**src/rtl/dip_pkg.sv**
```systemverilog
// -----------------------------------------------------------------------------
// dip_pkg
//
// Shared definitions for the DIP switch conditioning block.
//
// Contents:
//   dip_state_e            top-level state: INIT (settle, no debounce) / RUN
//   DIP_WIDTH              default number of switch bits on the trainer
//   DEBOUNCE_CYCLES_50MHZ  default stability window, 1 ms at a 50 MHz clock
// -----------------------------------------------------------------------------
package dip_pkg;

    // Default switch count on the trainer board.
    localparam int DIP_WIDTH = 8;

    // 1 ms worth of 50 MHz clocks: long enough to ride out mechanical bounce.
    localparam int DEBOUNCE_CYCLES_50MHZ = 50000;

    // INIT: copy the synchronised pins straight through while the settle
    //       counter runs, so the first published vector is the real one.
    // RUN : per-bit debounce with edge strobes.
    typedef enum logic [0:0] {
        INIT = 1'b0,
        RUN  = 1'b1
    } dip_state_e;

endpackage : dip_pkg

```
**src/rtl/dip_debounce_bit.sv**
```systemverilog
// -----------------------------------------------------------------------------
// dip_debounce_bit
//
// One switch bit: two-flop synchroniser, stability counter and stable flop.
//
// Parameters:
//   STABLE_CYCLES  cycles the synchronised bit must differ from the stable
//                  value before the new value is accepted (>= 2).
//
// Ports:
//   clk     in   system clock
//   rst     in   asynchronous active-high clear
//   raw     in   unsynchronised switch pin
//   run     in   1 = debounce active; 0 = stable follows the synchroniser
//                with no strobes (settle period)
//   stable  out  debounced bit
//   rise    out  one-cycle pulse when stable goes 0 -> 1
//   fall    out  one-cycle pulse when stable goes 1 -> 0
// -----------------------------------------------------------------------------
module dip_debounce_bit
    import dip_pkg::*;
#(
    parameter int STABLE_CYCLES = DEBOUNCE_CYCLES_50MHZ
) (
    input  logic clk,
    input  logic rst,
    input  logic raw,
    input  logic run,
    output logic stable,
    output logic rise,
    output logic fall
);

    localparam int CNT_W = $clog2(STABLE_CYCLES);
    localparam logic [CNT_W-1:0] CNT_MAX = CNT_W'(STABLE_CYCLES - 1);
    localparam logic [CNT_W-1:0] CNT_ONE = CNT_W'(1);

    // Synchroniser stages: nothing may sit between s1 and s2.
    logic s1_q;
    logic s2_q;

    logic             stable_q, stable_d;
    logic             rise_q,   rise_d;
    logic             fall_q,   fall_d;
    logic [CNT_W-1:0] cnt_q,    cnt_d;

    always_ff @(posedge clk or posedge rst) begin
        if (rst) begin
            s1_q <= 1'b0;
            s2_q <= 1'b0;
        end else begin
            s1_q <= raw;
            s2_q <= s1_q;
        end
    end

    always_comb begin
        stable_d = stable_q;
        cnt_d    = cnt_q;
        rise_d   = 1'b0;
        fall_d   = 1'b0;

        if (!run) begin
            // Settle period: track the pin directly, never strobe.
            stable_d = s2_q;
            cnt_d    = '0;
        end else if (s2_q == stable_q) begin
            // Any return to the stable value throws away accumulated time.
            cnt_d = '0;
        end else if (cnt_q < CNT_MAX) begin
            cnt_d = cnt_q + CNT_ONE;
        end else begin
            // Differed for a full window: accept. Counter saturates here and
            // is cleared rather than wrapping.
            stable_d = s2_q;
            cnt_d    = '0;
            rise_d   = s2_q;
            fall_d   = ~s2_q;
        end
    end

    always_ff @(posedge clk or posedge rst) begin
        if (rst) begin
            stable_q <= 1'b0;
            cnt_q    <= '0;
            rise_q   <= 1'b0;
            fall_q   <= 1'b0;
        end else begin
            stable_q <= stable_d;
            cnt_q    <= cnt_d;
            rise_q   <= rise_d;
            fall_q   <= fall_d;
        end
    end

    assign stable = stable_q;
    assign rise   = rise_q;
    assign fall   = fall_q;

endmodule : dip_debounce_bit

```
**src/rtl/dip_debounce.sv**
```systemverilog
// -----------------------------------------------------------------------------
// dip_debounce
//
// Conditions the trainer DIP switches before the switch-to-LED logic.
// Each bit is synchronised and debounced independently; the top owns the
// INIT/RUN sequencing, the settle counter and the aggregate strobes.
//
// Parameters:
//   WIDTH          number of switch bits
//   STABLE_CYCLES  debounce window and settle period in clocks (>= 2)
//
// Ports:
//   clk         in   system clock
//   rst         in   asynchronous active-high reset
//   dip_raw     in   raw switch pins [WIDTH]
//   dip_stable  out  debounced switch vector [WIDTH]
//   rise        out  per-bit one-cycle 0->1 strobes [WIDTH]
//   fall        out  per-bit one-cycle 1->0 strobes [WIDTH]
//   changed     out  one-cycle pulse when any bit rose or fell
//   ready       out  high once the initial settle period has elapsed
// -----------------------------------------------------------------------------
module dip_debounce
    import dip_pkg::*;
#(
    parameter int WIDTH         = DIP_WIDTH,
    parameter int STABLE_CYCLES = DEBOUNCE_CYCLES_50MHZ
) (
    input  logic             clk,
    input  logic             rst,
    input  logic [WIDTH-1:0] dip_raw,
    output logic [WIDTH-1:0] dip_stable,
    output logic [WIDTH-1:0] rise,
    output logic [WIDTH-1:0] fall,
    output logic             changed,
    output logic             ready
);

    localparam int CNT_W = $clog2(STABLE_CYCLES);
    localparam logic [CNT_W-1:0] SETTLE_LAST = CNT_W'(STABLE_CYCLES - 1);
    localparam logic [CNT_W-1:0] CNT_ONE     = CNT_W'(1);

    // A one-cycle window would make the counter zero bits wide.
    if (STABLE_CYCLES < 2) begin : g_bad_param
        $error("dip_debounce: STABLE_CYCLES must be 2 or more");
    end

    dip_state_e       state_q,  state_d;
    logic [CNT_W-1:0] settle_q, settle_d;
    logic             ready_q,  ready_d;
    logic             run;

    // ---------------------------------------------------------------------
    // Sequencer: INIT counts out one full window so the synchronisers and
    // the pins have settled before debouncing (and strobing) begins.
    // ---------------------------------------------------------------------
    always_ff @(posedge clk or posedge rst) begin
        if (rst) begin
            state_q  <= INIT;
            settle_q <= '0;
            ready_q  <= 1'b0;
        end else begin
            state_q  <= state_d;
            settle_q <= settle_d;
            ready_q  <= ready_d;
        end
    end

    always_comb begin
        state_d  = state_q;
        settle_d = settle_q;
        ready_d  = ready_q;

        unique case (state_q)
            INIT: begin
                if (settle_q == SETTLE_LAST) begin
                    state_d = RUN;
                    ready_d = 1'b1;
                end else begin
                    settle_d = settle_q + CNT_ONE;
                end
            end
            RUN: begin
                // Stays here until reset.
                ready_d = 1'b1;
            end
            default: begin
                state_d = INIT;
            end
        endcase
    end

    // The bits see RUN only from the cycle after the transition edge, so the
    // INIT-to-RUN edge itself still copies the pins and cannot strobe.
    assign run = (state_q == RUN);

    // ---------------------------------------------------------------------
    // Per-bit debouncers
    // ---------------------------------------------------------------------
    for (genvar gi = 0; gi < WIDTH; gi++) begin : g_bit
        dip_debounce_bit #(
            .STABLE_CYCLES (STABLE_CYCLES)
        ) u_bit (
            .clk    (clk),
            .rst    (rst),
            .raw    (dip_raw[gi]),
            .run    (run),
            .stable (dip_stable[gi]),
            .rise   (rise[gi]),
            .fall   (fall[gi])
        );
    end

    // Built from registered strobes, so it lines up with them exactly and is
    // a single pulse however many bits flip together.
    assign changed = |(rise | fall);
    assign ready   = ready_q;

endmodule : dip_debounce

```
**config.mk**
```make
export PLATFORM = asap7
export DESIGN_NAME = dip_debounce
export DESIGN_NICKNAME = d
export VERILOG_FILES = /design/src/rtl/dip_pkg.sv /design/src/rtl/dip_debounce_bit.sv /design/src/rtl/dip_debounce.sv
export SDC_FILE = /design/constraint.sdc
export NUM_CORES = 1
export LEC_CHECK = 0
export ABC_AREA = 1
export BUFFER_PORTS_ARGS = -buffer_cell BUFx3_ASAP7_75t_R
export CORE_UTILIZATION = 40
export CORNER = TC
export CTS_CLUSTER_DIAMETER = 15
export DETAILED_ROUTE_END_ITERATION = 10
export PLACE_DENSITY = 0.57
export SLEW_MARGIN = 20
export SYNTH_ARGS = -nofsm -noshare
export SYNTH_HDL_FRONTEND = slang
export SYNTH_SLANG_ARGS = --single-unit
```
**constraint.sdc**
```tcl
# times in ps, capacitances in fF
create_clock -name clk -period 900 [get_ports clk]
set_clock_uncertainty 15 [all_clocks]
set_input_delay 0 -clock clk [delete_from_list [all_inputs] [get_ports clk]]
set_output_delay 0 -clock clk [all_outputs]
set_load 0.5 [all_outputs]
```
# Yosys cells after proc, flatten, opt, wreduce, memory -nomap -nowiden
# Cells that the tools add are included.
# Widths: inputs -> output; s select.
[totals]
reg_bits = 186
in_bits = 10
out_inout_bits = 26
[classes]
addsub = 9
order_cmp = 8
eq_ne = 26
n_mux = 100
bitwise = 11
n_reduce_logical = 10
[ops]
columns = ["cell", "n"]
rows = [
  ["$mux 16", 24],
  ["$add 16x1->16 const B", 9],
  ["$lt 16x16->1 const B", 8],
  ["$mux 1", 75],
  ["$ne 2x2->1 const B", 17],
  ["$reduce_and 2->1", 9],
  ["$eq 16x16->1 const B", 1],
  ["$not 1->1", 10],
  ["$eq 1x1->1", 8],
  ["$or 8x8->8", 1],
  ["$reduce_or 8->1", 1],
  ["$pmux 1 s2", 1],
]

# Logic depth before layout (Yosys ltp)
# Gate-level depths: netlist of the first run.
[depth]
word_depth = 4
ltp_mapped = 10
ltp_nobuf = 8

# Cells and area by module
# A second synthesis of the first run with hierarchy kept.
[hier_totals]
hier_cells = 1178
hier_area_um2 = 168.137
[by_module_without_submodules]
columns = ["module", "instances", "cells_per_inst", "area_per_inst_um2"]
rows = [
  ["dip_debounce_bit", 8, 129, 18.619],
  ["dip_debounce", 1, 146, 19.187],
]

# Worst setup path before layout of the first run
# OpenSTA, ideal clock, no wires.
[synth_path]
kind = "reg2reg"
startpoint = "reg settle_q[9]"
endpoint = "reg settle_q[15]"
arrival_time_ps = 244.0
slack_ps = 618.1
path_stages_with_launch = 10
n_path_buf = 2
period_less_slack_ps = 281.9
path_cell_list = "DFFASRHQNx1 > INVx2 > AND4x1 > AND2x2 > AOI21x1 > BUFx6f > INVx8 > BUFx12f > NAND2x2 > OAI21x1"
[synth_between]
elab_chain_cells = 3
[synth_rtl]
columns = ["element", "line_no", "source"]
rows = [
  ["from (decl)", "dip_debounce.sv:48", "logic [CNT_W-1:0] settle_q, settle_d;"],
  ["from (signal assigned)", "dip_debounce.sv:63", "settle_q <= settle_d;"],
  ["parallel branches: the longest is 3 deep, another holds $add 16x1->16", "-", ""],
]
# Parallel ways; which one is timed is not known.
# A chain may end at the register's enable or synchronous reset.

# Worst setup path after layout of the first run
[layout_path]
startpoint = "reg state_q (netlist: run)"
endpoint = "reg g_bit[7].u_bit.cnt_q[7]"
[layout_between]
elab_chain_cells = 1
[layout_rtl]
columns = ["element", "line_no", "source"]
rows = [
  ["from (decl)", "dip_debounce.sv:47", "dip_state_e state_q, state_d;"],
  ["from (signal assigned)", "dip_debounce.sv:62", "state_q <= state_d;"],
  ["$mux 16", "dip_debounce_bit.sv:63", "if (!run) begin"],
  ["net g_bit[7].u_bit.cnt_d[7]", "dip_debounce_bit.sv:45", "logic [CNT_W-1:0] cnt_q, cnt_d;"],
  ["to (signal assigned)", "dip_debounce_bit.sv:90", "cnt_q <= cnt_d;"],
  ["to (decl)", "dip_debounce_bit.sv:45", ""],
]
# The timed path passes the listed nets, and every way through them passes these cells.

==> metrics.txt, run 1 <==
row count 73; relative slew slack between 30 and 40%; Die X around 22 um; RSZ-0062 raised after global routing false; CTS Hold Buffers Added roughly 60; Area Growth Syn to Fin 14.0%; Starting Density 40.2%; max-cap violation count 0; Crit Path Max Fanout 35; outcome finished, final reports clean; Antenna Nets Post-Route 0; Leak Pwr around 120 nW; number of global-route vias before repair approximately 8500; Final Hold Fails 0; required time of the critical path 961 ps; IO Pins 36; routed vias/inst just under 6; CTS clk-pin slew, worst paths about 19 ps; gr usage total around 6.3%; synthesized area per cell between 0.1 and 0.15 um^2; Slew Viols, Final 0; CTS tree done; Die H between 20 and 25 um; final worst path period need between 300 and 400 ps; largest net degree at the start of global routing 75; die footprint about 480 um^2; Initial DRT Pass Iterations 2; Synthesis Warnings 1; sequential share of the synthesized area between 40 and 50%; area of placed instances between 150 and 200 um^2; M4 wire len roughly 100 um; Worst Tran Pin Value about 210 ps; gr ovfl total 0; number of synthesized register bits around 190; routability cong. approximately 0.53; power density over the cells 2050 mW/mm^2; Setup Fix Bufs, Post-CTS 0; Initial DRC Count approximately 170; WL per Instance around 1.6 um; DP HPWL approximately 1600 um; Crit. End Element flip-flop; clock root cell BUFx4; Sink Count roughly 190; mapped cell area ~160 um^2; commonest cells in the netlist NOR2x1 (203), DFFASRHQNx1 (186), INVx1 (131); post-synth top area share approximately 45%; Synth Flop Type DFFASRHQNx1; maximum VDD drop 0.953 mV; H-tree Lvls 4; ratio of cells with drive above 1 in the final layout 25.6%; biggest area consumer among synthesized cells DFFASRHQNx1; count leader, synth NOR2x1; IO buf count 35; startpoint types flip-flop; Setup CP Type reg2reg; Final Cycle Share between 40% and 50%; wl on M2 ~1000 um; ranking of synthesized cells by area DFFASRHQNx1 (45%), NOR2x1 (11%), NAND2x1 (5.8%); final setup vio count 0; first-pass GRT wire length just under 4000 um; post-route setup TNS 0 ps; Final Non-Filler Cells 1493; design area 179 um^2; number of antenna diodes 0; Syn Inst Count roughly 1100; vias post-DR between 8000 and 9000; residual DRC count 0; Max Buffers Root-to-Sink 2; Total Power ~0.00037 W; DR WL M3 1180 um; Hold Path Class in2async; cts bufs inserted 17; placed insts 1400; Distinct cells, synth 33; fmax about 2.7 GHz; crit path DAT 431 ps; async set-or-reset flop fraction in the synthesized netlist 100%; nets between 1000 and 1500; Post-Route WL ~2300 um; Clock Latency Late Sink slightly below 90 ps; CORE AREA a little under 400 um^2
[cells in the final DEF, fill, tap and decap left out, types with 12 or more instances in the layout]
cell type	netlist	routed
BUFx10	0	20
NAND2x1	104	104
OAI21x1	58	58
BUFx2	27	62
NAND3x1	18	18
AND2x2	42	42
AOI21x1	13	13
NOR2x2	38	38
NOR2x1	203	203
XOR2x2	56	56
XNOR2x2	26	26
TIEHIx1	1	186
BUFx3	3	37
NAND2x2	12	12
INVx1	131	130
OR4x1	12	12
DFFASRHQNx1	186	186
OR3x1	26	26
AO21x1	12	12
AND3x1	31	31
[cells by family (layout without fill, tap and decap cells)]
| logic type | count (synthesis) | after routing | synth area share (%) |
|---|---|---|---|
| flip-flops | 186 | 186 | 45.0 |
| other | 1 | 186 | 0.0279 |
| buffers and inverters | 184 | 276 | 6.64 |
| AND/OR/NAND/NOR | 517 | 517 | 32.7 |
| AO/OA/AOI/OAI | 100 | 100 | 7.28 |
| XOR/XNOR | 82 | 82 | 8.39 |
[final timing paths]
check	endpoint	slack (ps)	from	cells after the start
min in group clk	g_bit[6].u_bit.s1_q	14	dip_raw[6]	8
max in group asynchronous	g_bit[1].u_bit.cnt_q[8]	777	rst	7
setup / recovery	g_bit[7].u_bit.cnt_q[7]	531	run	3
hold / removal	g_bit[4].u_bit.cnt_q[10]	7	rst	7
hold reg to reg	g_bit[1].u_bit.s2_q	30	g_bit[1].u_bit.s1_q	1
setup reg to reg	g_bit[7].u_bit.cnt_q[7]	531	run	3
[worst max-delay path, cell delays in order, from the launching register on]
cell         delay (ps)
DFFASRHQNx1         112
INVx4                74
NAND3x1             112
NOR2x1               28
[metal layers]
layer | vias up | track usage [%] | part of all wire, %
M1 | 3613 | - | -
M5 | 0 | 1.28 | 1.4
M2 | 5025 | 14.8 | 44
M4 | 40 | 1.94 | 4.3
M7 | - | 0 | 0
M3 | 187 | 13.0 | 50
M6 | 0 | 0 | 0
[layout make-up]
class	count	area (um^2)
Fill cell	2020	211
Multi-Input combinational cell	699	75.8
Timing Repair Buffer	100	8.08
Sequential cell	186	70.5
Clock buffer	25	4.68
Tap cell	146	4.26
Clock inverter	7	0.627
Tie cell	186	8.14
Inverter	144	6.65
[stage by stage]
stage	setup slack (ps)	utilization (%)	hold slack, ps
after floorplan	376	-	-25.4
after global placement	458	43.3	-10.9
after detailed placement	526	43.4	-10.9
after CTS	524	45.9	7.29
after global routing	508	45.9	6.14
final	531	45.9	7.26
[flip-flops by register name, indices dropped and copies added (netlist names)]
signal / count
g_bit.u_bit.cnt_q: 128
g_bit.u_bit.fall: 8
g_bit.u_bit.rise: 8
g_bit.u_bit.s1_q: 8
g_bit.u_bit.s2_q: 8
g_bit.u_bit.stable: 8
ready: 1
run: 1
settle_q: 16
[power by group]
group	internal, W	total (W)	switching, W	leakage [nW]
logic	0.00000684	0.0000230	0.0000161	88.8
registers	0.000142	0.000143	0.00000131	27.2
clock network	0.000110	0.000201	0.0000913	7.61
total	0.000258	0.000367	0.000109	124
Note: power is estimated with default switching activity, not from simulation.
==> run 2, diff against run 1 <==
--- a/config.mk
+++ b/config.mk
@@ -5,13 +5,13 @@
 export SDC_FILE = /design/constraint.sdc
 export NUM_CORES = 1
 export LEC_CHECK = 0
-export ABC_AREA = 1
+export ABC_AREA = 0
 export BUFFER_PORTS_ARGS = -buffer_cell BUFx3_ASAP7_75t_R
 export CORE_UTILIZATION = 40
 export CORNER = TC
 export CTS_CLUSTER_DIAMETER = 15
 export DETAILED_ROUTE_END_ITERATION = 10
-export PLACE_DENSITY = 0.57
+export PLACE_DENSITY = 0.59
 export SLEW_MARGIN = 20
 export SYNTH_ARGS = -nofsm -noshare
 export SYNTH_HDL_FRONTEND = slang
==> constraint.sdc (replaced) <==
# times in ps, capacitances in fF
create_clock -name clk -period 302 [get_ports clk]
set_clock_uncertainty 15 [all_clocks]
set_input_delay 0 -clock clk [delete_from_list [all_inputs] [get_ports clk]]
set_output_delay 0 -clock clk [all_outputs]
set_load 0.5 [all_outputs]
==> metrics.txt, run 2 <==
Setup CP Type reg2reg; mapped cell area 127 um^2 (-19%); power density over the cells 6600 mW/mm^2 (+220%); Distinct cells, synth 25 (-24%); Clock Latency Late Sink 87 ps (about the same); die footprint 393 um^2 (-17%); vias post-DR 8301 (-6.4%); synthesized area per cell 0.161 um^2 (+9.9%); sequential share of the synthesized area 55.5% (+11 points); CTS tree done; Post-Route WL 2110 um (-9.8%); largest net degree at the start of global routing 51 (-32%); Slew Viols, Final 0 (unchanged); count leader, synth DFFASRHQNx1; startpoint types flip-flop; final setup vio count 3 (+3); Crit Path Max Fanout 4 (-89%); required time of the critical path 354 ps (-607 ps); CORE AREA 312 um^2 (-20%); critical path cell sequence OR4x1 -> OR5x1 -> OR5x1 -> OR3x1 -> XOR2x2; WL per Instance 1.60 um (+1.9%); Syn Inst Count 789 (-26%); gr busiest metal M2; DP HPWL 1470 um (-10%); gr ovfl total 0 (unchanged); Antenna Nets Post-Route 0 (unchanged); fmax 3.20 GHz (+18%); commonest non-fill, non-tap cells in the layout DFFASRHQNx1 (186), TIEHIx1 (186), BUFx3 (158); Initial DRC Count 211 (+21%); async set-or-reset flop fraction in the synthesized netlist 100% (unchanged); Crit. End Element flip-flop; biggest area consumer among synthesized cells DFFASRHQNx1; number of synthesized register bits 186 (unchanged); outcome complete, but fails checks; max-cap violation count 0 (unchanged); failing checks setup timing; crit path DAT 365 ps (-66 ps); nets 1188 (-12%); maximum VDD drop 4.55 mV (+380%); M4 GRT Util 2.04% (+0.097 points); final worst path period need 312 ps (-56.8 ps); Final Hold Fails 0 (unchanged); routed vias/inst 6.28 (+5.8%); Starting Density 40.8% (+0.52 points); cts bufs inserted 17 (unchanged); DP Worst Slack -10.4 ps (-537 ps); Die X 19.8 um (-9.0%); clock root cell BUFx4; Synth Flop Type DFFASRHQNx1; Initial DRT Pass Iterations 4 (+2); RSZ-0062 raised after global routing true; Synthesis Warnings 1 (unchanged); Die H 19.8 um (-9.0%); M3 Resource Use GR 13.7% (+0.70 points); first-pass GRT wire length 3550 um (-10%); ranking of synthesized cells by area DFFASRHQNx1 (55%), AND3x1 (6.5%), NAND2x1 (5.0%); IO buf count 35 (unchanged); Largest Register g_bit.u_bit.cnt_q; Max Buffers Root-to-Sink 2 (unchanged); number of global-route vias before repair 7776 (-8.3%); commonest cells in the netlist DFFASRHQNx1 (186), AND3x1 (95), NAND2x1 (72); Hold Path Class in2async; Largest register FFs 128 (unchanged); ratio of cells with drive above 1 in the final layout 32.5% (+6.9 points); M2 usage 16.5% (+1.7 points); row count 65 (-11%); Setup WS post-layout -10.5 ps (-541 ps); Sink Count 186 (unchanged); CTS clk-pin slew, worst paths 18 ps (about the same); H-tree Lvls 4 (unchanged); relative slew slack 69.0% (+33 points); Crit-path slowest cell DFFASRHQNx1; Final Cycle Share 103% (+62 points); Largest regs g_bit.u_bit.cnt_q: 128 flops, settle_q: 16 flops; number of antenna diodes 0 (unchanged); post-synth top area share 55.5% (+11 points); Crit path largest cell delay 61 ps (-51 ps); routability cong. 0.526 (-0.21%); final core occ 51.7% (+5.8 points); Leak Pwr 130 nW (+4.9%); Worst Tran Pin Value 99.2 ps (-107 ps); gr usage total 6.90% (+0.56 points); residual DRC count 0 (unchanged); cell with the most instances on the worst path OR5x1; IO Pins 36 (unchanged); Area Growth Syn to Fin 26.8%
[run 2: changes by cell type in the layout (fill, tap and decap cells not counted), moves of 37 or more]
cell	delta
OR3x1	+37
AND3x1	+64
NOR2x1	-197
BUFx3	+121
NOR2x2	-38
INVx1	-79
[run 2: path summary, 6_finish.rpt]
path | startpoint | endpoint | slack [ps] | cells past startpoint
setup / recovery | settle_q[3] | settle_q[13] | -10 | 5
hold / removal | rst | g_bit[3].u_bit.cnt_q[2] | 12 | 8
setup reg to reg | settle_q[3] | settle_q[13] | -10 | 5
hold reg to reg | g_bit[7].u_bit.s1_q | g_bit[7].u_bit.s2_q | 26 | 1
max in group asynchronous | rst | g_bit[7].u_bit.cnt_q[2] | 163 | 10
min in group clk | dip_raw[6] | g_bit[6].u_bit.s1_q | 15 | 8
[run 2: cells by family after synthesis]
| kind of cell | after synthesis | share of synthesized area (%) |
|---|---|---|
| xor gates and xnor gates | 47 | 5.94 |
| buffers and inverters | 95 | 4.26 |
| and+or+nand+nor | 407 | 29.6 |
| DFF | 186 | 55.5 |
| other | 1 | 0.0344 |
| AOI/OAI and AO/OA | 53 | 4.67 |
[run 2: per-layer routing]
| metal | wire, um | part of all wire (%) |
|---|---|---|
| M6 | 0 | 0 |
| M4 | 115 | 5.4 |
| M5 | 37 | 1.8 |
| M2 | 916 | 43 |
| M3 | 1040 | 49 |
| M7 | 0 | 0 |
[run 2: repair_timing]
action,CTS,global route
hold buffers,62,0
pin swaps,5,18
endpoints found under the hold margin,194,0
setup endpoints to repair,6,45
setup buffers,1,13
cloned,0,0
gates resized for setup,1,3
[run 2: critical path: cells and delay by family, from the launching register on]
family        cells  cell delay (ps)
simple gates      4              181
xor+xnor          1               35
flops             1               61
[run 2: cell type report]
class                   instances  area, um^2
repair buffers                228        19.9
multi-input cells             507        51.1
clock inverters                11        1.43
fillers                      1670         151
inverters                      52        2.33
tie cells                     186        8.14
clock buffers                  21        4.02
flip-flops and latches        186        70.5
well taps                     130        3.79
[run 2: through the flow]
stage / setup TNS [ps] / power (W) / cells / instance area [um^2] / hold WS, ps
CTS: -47.5 / 0.00107 / 1307 / 159 / 8.75
detailed placement: -28.5 / 0.000488 / 1212 / 149 / -10.9
finish: -26.0 / 0.00106 / 1321 / 161 / 12.4
global route: -81.1 / 0.00110 / 1321 / 161 / 7.36
floorplan: -315 / 0.000478 / 974 / 135 / -25.4
global placement: -24.1 / 0.000488 / 1212 / 149 / -10.9
[run 2: power by group]
part / leakage, nW / internal [W] / switching, W
logic: 95.4 / 0.0000244 / 0.0000411
clock network: 7.16 / 0.000292 / 0.000280
registers: 27.2 / 0.000422 / 0.00000461
==> run 3, diff against run 2 <==
--- a/config.mk
+++ b/config.mk
@@ -12,7 +12,10 @@
 export CTS_CLUSTER_DIAMETER = 15
 export DETAILED_ROUTE_END_ITERATION = 10
 export PLACE_DENSITY = 0.59
+export REMOVE_ABC_BUFFERS = 1
 export SLEW_MARGIN = 20
 export SYNTH_ARGS = -nofsm -noshare
 export SYNTH_HDL_FRONTEND = slang
+export SYNTH_HIERARCHICAL = 1
+export SYNTH_MINIMUM_KEEP_SIZE = 0
 export SYNTH_SLANG_ARGS = --single-unit
==> metrics.txt, run 3 <==
Crit. End Element primary output; Sink Count 186 (unchanged); Area Growth Syn to Fin 22.1%; critical path cell sequence INVx2 -> OR4x1 -> OR5x1 -> OR3x1 -> BUFx3; power density over the cells 6700 mW/mm^2 (+1.4%); Crit Path Max Fanout 2 (-2); number of synthesized register bits 186 (unchanged); Final Hold Fails 0 (unchanged); Crit-path slowest cell DFFASRHQNx1; maximum VDD drop 2.78 mV (-39%); Post-Route WL 2180 um (+3.3%); Die H 20.1 um (+1.6%); residual DRC count 0 (unchanged); post-synth top area share 53.5% (-1.9 points); synthesized area per cell 0.167 um^2 (+3.7%); WP buf/inv 2 (+2); IO Pins 36 (unchanged); Gate power share 5.8% (-0.4 points); Setup WS post-layout -24.9 ps (-14.4 ps); gr usage total 6.68% (-0.22 points); CP top delay family simple AND/OR/NAND/NOR gates; Setup CP Type reg2out; Final Cycle Share 108% (+4.8 points); CTS clk-pin slew, worst paths 18 ps (about the same); final setup vio count 6 (+3); routed vias/inst 6.58 (+4.8%); gr ovfl total 0 (unchanged); Syn Inst Count 788 (-0.13%); largest net degree at the start of global routing 27 (-47%); Starting Density 40.9% (+0.088 points); ranking of synthesized cells by area DFFASRHQNx1 (54%), XOR2x2 (6.6%), OAI21x1 (5.8%); Synth Flop Type DFFASRHQNx1; Worst Tran Pin Value 183 ps (+84.1 ps); async set-or-reset flop fraction in the synthesized netlist 100% (unchanged); DP HPWL 1510 um (+2.6%); number of global-route vias before repair 7883 (+1.4%); fmax 3.06 GHz (-4.4%); clock root cell BUFx4; internal power 0.000749 W (+1.5%); Clock Power Share 54.7% (+0.9 points); failing checks setup timing; CTS tree done; Leak Pwr 128 nW (-1.2%); Hold Path Class in2async; DP Worst Slack -14.3 ps (-3.88 ps); Synthesis Warnings 40 (+39); max-cap violation count 0 (unchanged); vias post-DR 8447 (+1.8%); WL per Instance 1.70 um (+6.3%); first-pass GRT wire length 3610 um (+1.7%); outcome complete, but fails checks; Hold Worst Slack 4.56 ps (-7.82 ps); commonest cells in the netlist DFFASRHQNx1 (186), AND3x1 (67), OAI21x1 (65); count leader, synth DFFASRHQNx1; Max Buffers Root-to-Sink 2 (unchanged); cts bufs inserted 17 (unchanged); number of antenna diodes 0 (unchanged); Seq pwr share 39.5% (-0.6 points); routability cong. 0.531 (+0.86%); Initial DRC Count 185 (-12%); Die X 20.1 um (+1.6%); final worst path period need 327 ps (+14.4 ps); die footprint 406 um^2 (+3.2%); required time of the critical path 287 ps (-67 ps); mapped cell area 132 um^2 (+3.6%); Largest Register g_bit.u_bit/cnt_q; Distinct cells, synth 24 (-4.0%); H-tree Lvls 4 (unchanged); row count 66 (+1.5%); ratio of cells with drive above 1 in the final layout 36.1% (+3.6 points); Net Sw Frac 30.4% (-0.23 points); Clock Latency Late Sink 88 ps (about the same); Largest regs g_bit.u_bit/cnt_q: 128 flops, settle_q: 16 flops; Antenna Nets Post-Route 0 (unchanged); startpoint types flip-flop; CORE AREA 322 um^2 (+3.4%); switching power 0.000327 W (+0.36%); commonest non-fill, non-tap cells in the layout DFFASRHQNx1 (186), TIEHIx1 (186), BUFx3 (125); biggest area consumer among synthesized cells DFFASRHQNx1; sequential share of the synthesized area 53.5% (-1.9 points); Crit path largest cell delay 63 ps (+2 ps); Slew Viols, Final 0 (unchanged); crit path DAT 312 ps (-53 ps); IO buf count 35 (unchanged); nets 1148 (-3.4%); relative slew slack 42.7% (-26 points); RSZ-0062 raised after global routing true; Largest register FFs 128 (unchanged); Initial DRT Pass Iterations 4 (unchanged)
-- run 3: cell type report --
class / instances / area (um^2)
fillers: 1671 / 162
flip-flops and latches: 186 / 70.5
multi-input cells: 503 / 55.1
repair buffers: 186 / 15.5
tie cells: 186 / 8.14
clock buffers: 22 / 4.23
well taps: 132 / 3.85
inverters: 58 / 2.55
clock inverters: 10 / 0.991
-- run 3: cells by family (layout without fill, tap and decap cells) --
| family | count (synthesis) | count (layout) | synth area share [%] |
|---|---|---|---|
| AO/OA/AOI/OAI | 114 | 114 | 9.99 |
| XOR/XNOR | 62 | 62 | 7.55 |
| buffers and inverters | 90 | 276 | 4.41 |
| flip-flops | 186 | 186 | 53.5 |
| other | 9 | 186 | 0.299 |
| AND/OR/NAND/NOR | 327 | 327 | 24.2 |
-- run 3: worst register-to-register path: cells and delay by family, from the launching register on --
family	cells	stage delay [ps]
xor gates and xnor gates	1	35
DFF	1	61
and+or+nand+nor	4	183
-- run 3: per-stage QoR --
step | area [um^2] | TNS [ps] | utilization (%) | std cells | total power [W]
detailed placement | 151 | -18.9 | 46.7 | 1187 | 0.000486
CTS | 161 | -56.0 | 49.9 | 1283 | 0.00109
floorplan | 136 | -292 | - | 933 | 0.000476
global placement | 151 | -14.3 | 46.7 | 1187 | 0.000486
finish | 161 | -46.2 | 49.9 | 1283 | 0.00108
global route | 161 | -121 | 49.9 | 1283 | 0.00111
-- run 3: path summary, 6_finish.rpt --
check / start / end / slack [ps] / cells past startpoint
worst max-delay path: g_bit[7].u_bit/rise / changed / -25 / 5
worst min-delay path: rst / settle_q[6] / 5 / 6
worst max register to register: settle_q[0] / settle_q[15] / -11 / 5
worst min register to register: g_bit[0].u_bit/s1_q / g_bit[0].u_bit/s2_q / 25 / 1
max in group asynchronous: rst / g_bit[6].u_bit/stable / 207 / 5
min in group clk: dip_raw[1] / g_bit[1].u_bit/s1_q / 14 / 8
-- run 3: power groups by stage --
stage | Combinational (W) | Clock [W] | Sequential, W
after floorplan | 0.0000391 | 0 | 0.000437
after global placement | 0.0000487 | 0 | 0.000437
after detailed placement | 0.0000488 | 0 | 0.000438
after CTS | 0.0000618 | 0.000600 | 0.000426
after global routing | 0.0000669 | 0.000621 | 0.000425
final | 0.0000619 | 0.000589 | 0.000426
-- run 3: repair_timing --
action / in CTS / in global routing
resized for setup: 3 / 3
pin swaps: 16 / 4
hold buffers: 60 / 0
setup buffers: 4 / 0
endpoints found under the hold margin: 194 / 0
setup endpoints to repair: 5 / 11
-- run 3: layer usage --
layer / vias up / global-route usage (%) / routed length, um
M2: 4913 / 15.9 / 932
M3: 243 / 13.5 / 1100
M6: 0 / 0 / 0
M5: 0 / 1.24 / 25
M7: - / 0 / 0
M4: 19 / 2.09 / 126
M1: 3272 / - / -
